<file path="src/rtl/unidade_controle_if.sv">
// Datapath-facing bundle of the control unit: instruction/register/memory
// inputs and the decoded control outputs.
interface unidade_controle_if;
    logic [7:0] instr;
    logic [7:0] Dado1;
    logic [7:0] Dado2;
    logic       mem_ready;
    logic [7:0] pc;
    logic [1:0] RegLido1;
    logic [1:0] RegLido2;
    logic [1:0] RegEscrito;
    logic       EscReg;
    logic [2:0] alu_op;
    logic [7:0] imm8;
    logic [1:0] wb_sel;
    logic       mem_req;
    logic       mem_we;
    logic [2:0] estado;

    modport master (
        input  instr, Dado1, Dado2, mem_ready,
        output pc, RegLido1, RegLido2, RegEscrito, EscReg,
        output alu_op, imm8, wb_sel, mem_req, mem_we, estado
    );

    modport slave (
        output instr, Dado1, Dado2, mem_ready,
        input  pc, RegLido1, RegLido2, RegEscrito, EscReg,
        input  alu_op, imm8, wb_sel, mem_req, mem_we, estado
    );
endinterface

</file>
<file path="src/rtl/unidade_controle.sv">
// Multi-cycle control unit and program counter for the 8-bit,
// 4-register processor (FETCH/DECODE/EXEC/MEM/WB sequencer).
module unidade_controle #(
    parameter logic [7:0] PC_RESET = 8'h00
) (
    input logic               clock,
    input logic               reset,
    unidade_controle_if.master bus
);

    localparam logic [2:0] FETCH  = 3'd0;
    localparam logic [2:0] DECODE = 3'd1;
    localparam logic [2:0] EXEC   = 3'd2;
    localparam logic [2:0] MEM    = 3'd3;
    localparam logic [2:0] WB     = 3'd4;

    localparam logic [2:0] OP_LI  = 3'b100;
    localparam logic [2:0] OP_LW  = 3'b101;
    localparam logic [2:0] OP_SW  = 3'b110;
    localparam logic [2:0] OP_BEQ = 3'b111;

    logic [2:0] estado_q;
    logic [2:0] estado_d;
    logic [7:0] pc_q;
    logic [7:0] pc_d;
    logic [7:0] ir_q;
    logic [2:0] opcode;
    logic [7:0] imm8;

    assign opcode = ir_q[7:5];
    assign imm8   = {{5{ir_q[2]}}, ir_q[2:0]};

    // Next-state and program-counter sequencing
    always_comb begin
        estado_d = estado_q;
        pc_d     = pc_q;
        case (estado_q)
            FETCH: begin
                estado_d = DECODE;
                pc_d     = pc_q + 8'd1;
            end
            DECODE: begin
                unique case (1'b1)
                    (opcode == OP_LI): estado_d = WB;
                    (opcode == OP_LW),
                    (opcode == OP_SW): estado_d = MEM;
                    default:           estado_d = EXEC;
                endcase
            end
            EXEC: begin
                if (opcode == OP_BEQ) begin
                    estado_d = FETCH;
                    // pc already holds the next address here
                    if (bus.Dado1 == bus.Dado2)
                        pc_d = pc_q + imm8;
                end else begin
                    estado_d = WB;
                end
            end
            MEM: begin
                if (bus.mem_ready)
                    estado_d = (opcode == OP_LW) ? WB : FETCH;
            end
            WB:      estado_d = FETCH;
            default: estado_d = FETCH;
        endcase
    end

    // State, pc and instruction register; reset wins over everything
    always_ff @(posedge clock) begin
        if (reset) begin
            estado_q <= FETCH;
            pc_q     <= PC_RESET;
            ir_q     <= 8'h00;
        end else begin
            estado_q <= estado_d;
            pc_q     <= pc_d;
            if (estado_q == FETCH)
                ir_q <= bus.instr;
        end
    end

    // Control outputs decoded from registered state and IR only
    always_comb begin
        bus.wb_sel = 2'b00;
        unique case (1'b1)
            (opcode == OP_LI): bus.wb_sel = 2'b01;
            (opcode == OP_LW): bus.wb_sel = 2'b10;
            default:           bus.wb_sel = 2'b00;
        endcase
    end

    assign bus.pc         = pc_q;
    assign bus.estado     = estado_q;
    assign bus.RegLido1   = ir_q[4:3];
    assign bus.RegLido2   = (opcode == OP_BEQ) ? 2'b10 : ir_q[2:1];
    assign bus.RegEscrito = ir_q[4:3];
    assign bus.EscReg     = (estado_q == WB);
    assign bus.alu_op     = ir_q[7] ? 3'b000 : opcode;
    assign bus.imm8       = imm8;
    assign bus.mem_req    = (estado_q == MEM);
    assign bus.mem_we     = (estado_q == MEM) && (opcode == OP_SW);

endmodule

</file>
<file path="src/flat_wrapper.sv">
// flat-port wrapper written by rule: the top's interface ports become plain ports
module unidade_controle_flat 
#(
    parameter logic [7:0] PC_RESET = 8'h00
)
  (clock, reset, bus_instr, bus_Dado1, bus_Dado2, bus_mem_ready, bus_pc, bus_RegLido1, bus_RegLido2, bus_RegEscrito, bus_EscReg, bus_alu_op, bus_imm8, bus_wb_sel, bus_mem_req, bus_mem_we, bus_estado);
  unidade_controle_if bus_i ();
  input logic clock;
  input logic reset;
  input wire logic [$bits(bus_i.instr)-1:0] bus_instr;
  input wire logic [$bits(bus_i.Dado1)-1:0] bus_Dado1;
  input wire logic [$bits(bus_i.Dado2)-1:0] bus_Dado2;
  input wire logic [$bits(bus_i.mem_ready)-1:0] bus_mem_ready;
  output wire logic [$bits(bus_i.pc)-1:0] bus_pc;
  output wire logic [$bits(bus_i.RegLido1)-1:0] bus_RegLido1;
  output wire logic [$bits(bus_i.RegLido2)-1:0] bus_RegLido2;
  output wire logic [$bits(bus_i.RegEscrito)-1:0] bus_RegEscrito;
  output wire logic [$bits(bus_i.EscReg)-1:0] bus_EscReg;
  output wire logic [$bits(bus_i.alu_op)-1:0] bus_alu_op;
  output wire logic [$bits(bus_i.imm8)-1:0] bus_imm8;
  output wire logic [$bits(bus_i.wb_sel)-1:0] bus_wb_sel;
  output wire logic [$bits(bus_i.mem_req)-1:0] bus_mem_req;
  output wire logic [$bits(bus_i.mem_we)-1:0] bus_mem_we;
  output wire logic [$bits(bus_i.estado)-1:0] bus_estado;
  assign bus_i.instr = bus_instr;
  assign bus_i.Dado1 = bus_Dado1;
  assign bus_i.Dado2 = bus_Dado2;
  assign bus_i.mem_ready = bus_mem_ready;
  assign bus_pc = bus_i.pc;
  assign bus_RegLido1 = bus_i.RegLido1;
  assign bus_RegLido2 = bus_i.RegLido2;
  assign bus_RegEscrito = bus_i.RegEscrito;
  assign bus_EscReg = bus_i.EscReg;
  assign bus_alu_op = bus_i.alu_op;
  assign bus_imm8 = bus_i.imm8;
  assign bus_wb_sel = bus_i.wb_sel;
  assign bus_mem_req = bus_i.mem_req;
  assign bus_mem_we = bus_i.mem_we;
  assign bus_estado = bus_i.estado;
  unidade_controle #(.PC_RESET(PC_RESET)) u_core (.clock(clock), .reset(reset), .bus(bus_i));
endmodule
</file>
<file path="config.mk">
export PLATFORM = ihp-sg13g2
export DESIGN_NAME = unidade_controle_flat
export DESIGN_NICKNAME = d
export VERILOG_FILES = /design/src/rtl/unidade_controle_if.sv /design/src/rtl/unidade_controle.sv /design/src/flat_wrapper.sv
export SDC_FILE = /design/constraint.sdc
export NUM_CORES = 1
export LEC_CHECK = 0
export BUFFER_PORTS_ARGS = -buffer_cell sg13g2_buf_1
export CAP_MARGIN = 30
export CORE_MARGIN = 20
export CORE_UTILIZATION = 30
export DETAILED_ROUTE_END_ITERATION = 12
export MAX_ROUTING_LAYER = Metal4
export PLACE_DENSITY = 0.52
export SYNTH_ARGS = -nofsm -noshare
export SYNTH_HDL_FRONTEND = slang
export SYNTH_SLANG_ARGS = --single-unit
</file>
<file path="constraint.sdc">
create_clock -name clock -period 1.25 [get_ports clock]
set_clock_uncertainty 0.2 [all_clocks]
set_input_delay 0.25 -clock clock [delete_from_list [all_inputs] [get_ports clock]]
set_output_delay 0.25 -clock clock [all_outputs]
set_load 0.01 [all_outputs]
</file>
==> summary.txt <==
GRT
  • Global-route wire length before repair: 10.3 mm
  • Global route total overflow: 0
  • Initial antenna violation count: 0
  • Vias in the first global route: 1714
  • Largest net degree at the start of global routing: 9
  • All-Layer GR Usage: 6.99%

Floorplan
  • Die Ht: 136 um
  • Die ar.: 18400 um^2
  • Core ar.: 8620 um^2
  • Starting Density: 31.8%
  • Die Width: 136 um
  • Io pins: 60
  • Row count: 24
  • Tapcell count: 0

Outcome
  • Status: finished, violations left
  • Failing checks: negative setup slack

Critical path
  • Critical path cell sequence: nor2b_2 > nand4_1 > or4_1 > or2_1 > a21oi_2 > mux2_1
  • WP data arrival: 1.25 ns
  • Crit Path Max Fanout: 4
  • Worst Path Required: 1.13 ns
  • CP Buf/Inv Count: 0
  • Crit-path leading delay family: simple AND/OR/NAND/NOR gates
  • Crit Path Category: reg2reg
  • Slowest stage delay, CP: 0.25 ns
  • Crit start category: flip-flop
  • Slowest CP cell: or4_1
  • Endpoint type of the worst setup path: flip-flop

STA
  • Max-fanout violation count: 0
  • Relative slew slack: 91.4%
  • Fin crit period: 1.37 ns
  • Fin crit share: 110%
  • Setup WS post-layout: -0.120 ns
  • Worst slew pin tran: 0.216 ns
  • RSZ-0062 raised after global routing: yes
  • Setup_tns: -0.607 ns
  • Setup violations, final: 10
  • Fmax: 0.730 GHz
  • Hold Fails Final Rpt: 0
  • Pins Over Slew Limit: 0

Clock tree
  • Clock sink total: 19
  • CTS Root Cell: buf_4
  • CTS tree: done
  • Clock latency on the worst-skew pair: 0.19 ns
  • Cts hold-fix bufs: 0
  • Htree depth: 2
  • Clock slew at reported path FFs: 0.04 ns
  • Num CTS Buffers: 5
  • Buffer levels on the longest clock path: 2

Logic synthesis
  • Ys flop type: dfrbpq_1
  • Mean Syn Cell Area: 13.4 um^2
  • Seq/Total Area, Yosys: 33.9%
  • Synthesis-stage register bit count: 19
  • Distinct cells, synth: 37
  • Yosys warnings: 1
  • Synth Cell Area: 2750 um^2
  • Syn Inst Count: 205

Route
  • Vias: 1678
  • Detail Route Antenna Nets: 0
  • Post-DR wirelength/cell: 20.1 um
  • DR pass1 iterations: 4
  • Length of routed wiring on Metal2: 3.44 mm
  • Initial drt markers: 51
  • Metal4 routed WL: 44 um
  • Detailed Route WL: 6.79 mm
  • # DRC: 0
  • Routed wl Metal3: 3.31 mm
  • Via/cell ratio: 4.96

Finish
  • # nets final: 364
  • Most common cell after layout, fill and taps aside: buf_1
  • Layout cell share with drive strength beyond 1: 21.0%
  • Area Growth Syn to Fin: 45.7%
  • Diodes inserted: 0
  • Most frequent cells in the layout: buf_1 (99), nand2_1 (25), buf_2 (23)
  • Fin cells: 338
  • Fillers: 568

Worst hold path
  • Hold WC Path Type: in2reg

Placed design
  • PortBufs: 58
  • Dpl cells: 310
  • Dpl ws: -0.246 ns
  • Post-detail-place hpwl: 5.35 mm
  • GPL Wtd Cong: 0.647

Pwr
  • PD cells: 516 nW/um^2
  • Worst IR Drop VDD: 8.17 mV
  • Static leakage: 0.305 uW

Job
  • MaxCap Viol Count: 0
[final timing paths]
kind / endpoint / startpoint / cells past startpoint / slack (ns)
setup / recovery: u_core.bus.pc[7] / u_core.bus.estado[1] / 6 / -0.12
hold / removal: u_core.ir_q[1] / bus_instr[1] / 3 / 0.02
setup reg to reg: u_core.bus.pc[7] / u_core.bus.estado[1] / 6 / -0.12
hold reg to reg: u_core.ir_q[4] / u_core.ir_q[4] / 2 / 0.11
[worst register-to-register path: stages (launching register included)]
cell and delay, ns:
dfrbpq_2 0.20, nor2b_2 0.12, nand4_1 0.14, or4_1 0.25
or2_1 0.12, a21oi_2 0.07, mux2_1 0.16
[layer usage]
metal | GRT usage, % | part of all wire (%) | vias to the layer above
Metal2 | 11.9 | 51 | 725
Metal3 | 8.57 | 49 | 12
Metal1 | - | - | 941
Metal5 | - | 0 | -
Metal4 | 0 | 0.65 | 0
[stage by stage]
step / power, uW / instance area, um^2 / util [%] / hold slack [ns]
5_1_grt: 2190 / 4000 / 46.4 / 0.0114
3_3_place_gp: 1610 / 3490 / 40.5 / 0.0957
3_5_place_dp: 1610 / 3490 / 40.5 / 0.0995
4_1_cts: 2010 / 3780 / 43.9 / 0.0149
2_1_floorplan: 1390 / 2890 / - / 0.0834
6_report: 2060 / 4000 / 46.4 / 0.0208
[cell usage after synthesis (6+ instances only)]
master	instances	area (um^2)
a21oi_1	23	209
nor2_1	16	116
dfrbpq_1	19	931
buf_1	18	131
nor3_1	6	54.4
o21ai_1	11	99.8
nor2b_1	11	99.8
mux2_1	7	127
xnor2_1	8	116
inv_1	6	32.7
nand2_1	29	210
[layout make-up]
class / instances / area, um^2 / share of cell area (%)
flip-flops and latches: 19 / 945 / 23.6
repair buffers: 132 / 1200 / 30.1
inverters: 7 / 39.9 / 0.998
clock inverters: 1 / 5.44 / 0.136
clock buffers: 7 / 87.1 / 2.18
tie cells: 20 / 145 / 3.63
multi-input cells: 152 / 1570 / 39.3
[kinds of logic after synthesis]
logic type | Yosys count | share of synthesized area, %
compound gates | 41 | 14.5
xor+xnor | 9 | 4.76
buf+inv | 32 | 11.0
flops | 19 | 33.9
mux | 7 | 4.63
other cells | 2 | 0.529
simple gates | 95 | 30.7
[power breakdown]
group	switching, uW	internal, uW
Clock	148	167
Combinational	389	384
Sequential	45.0	929
Total	582	1480
[registers in the layout (all words and copies together), names as in the netlist]
register	flops
u_core.bus.pc	8
u_core.ir_q	8
u_core.bus.estado	3
[timing repair]
item,in CTS,in global routing
pin swaps,12,12
gates resized for setup,23,38
setup endpoints to repair,21,21
setup buffers,12,14
(Power assumes the default switching activity.)
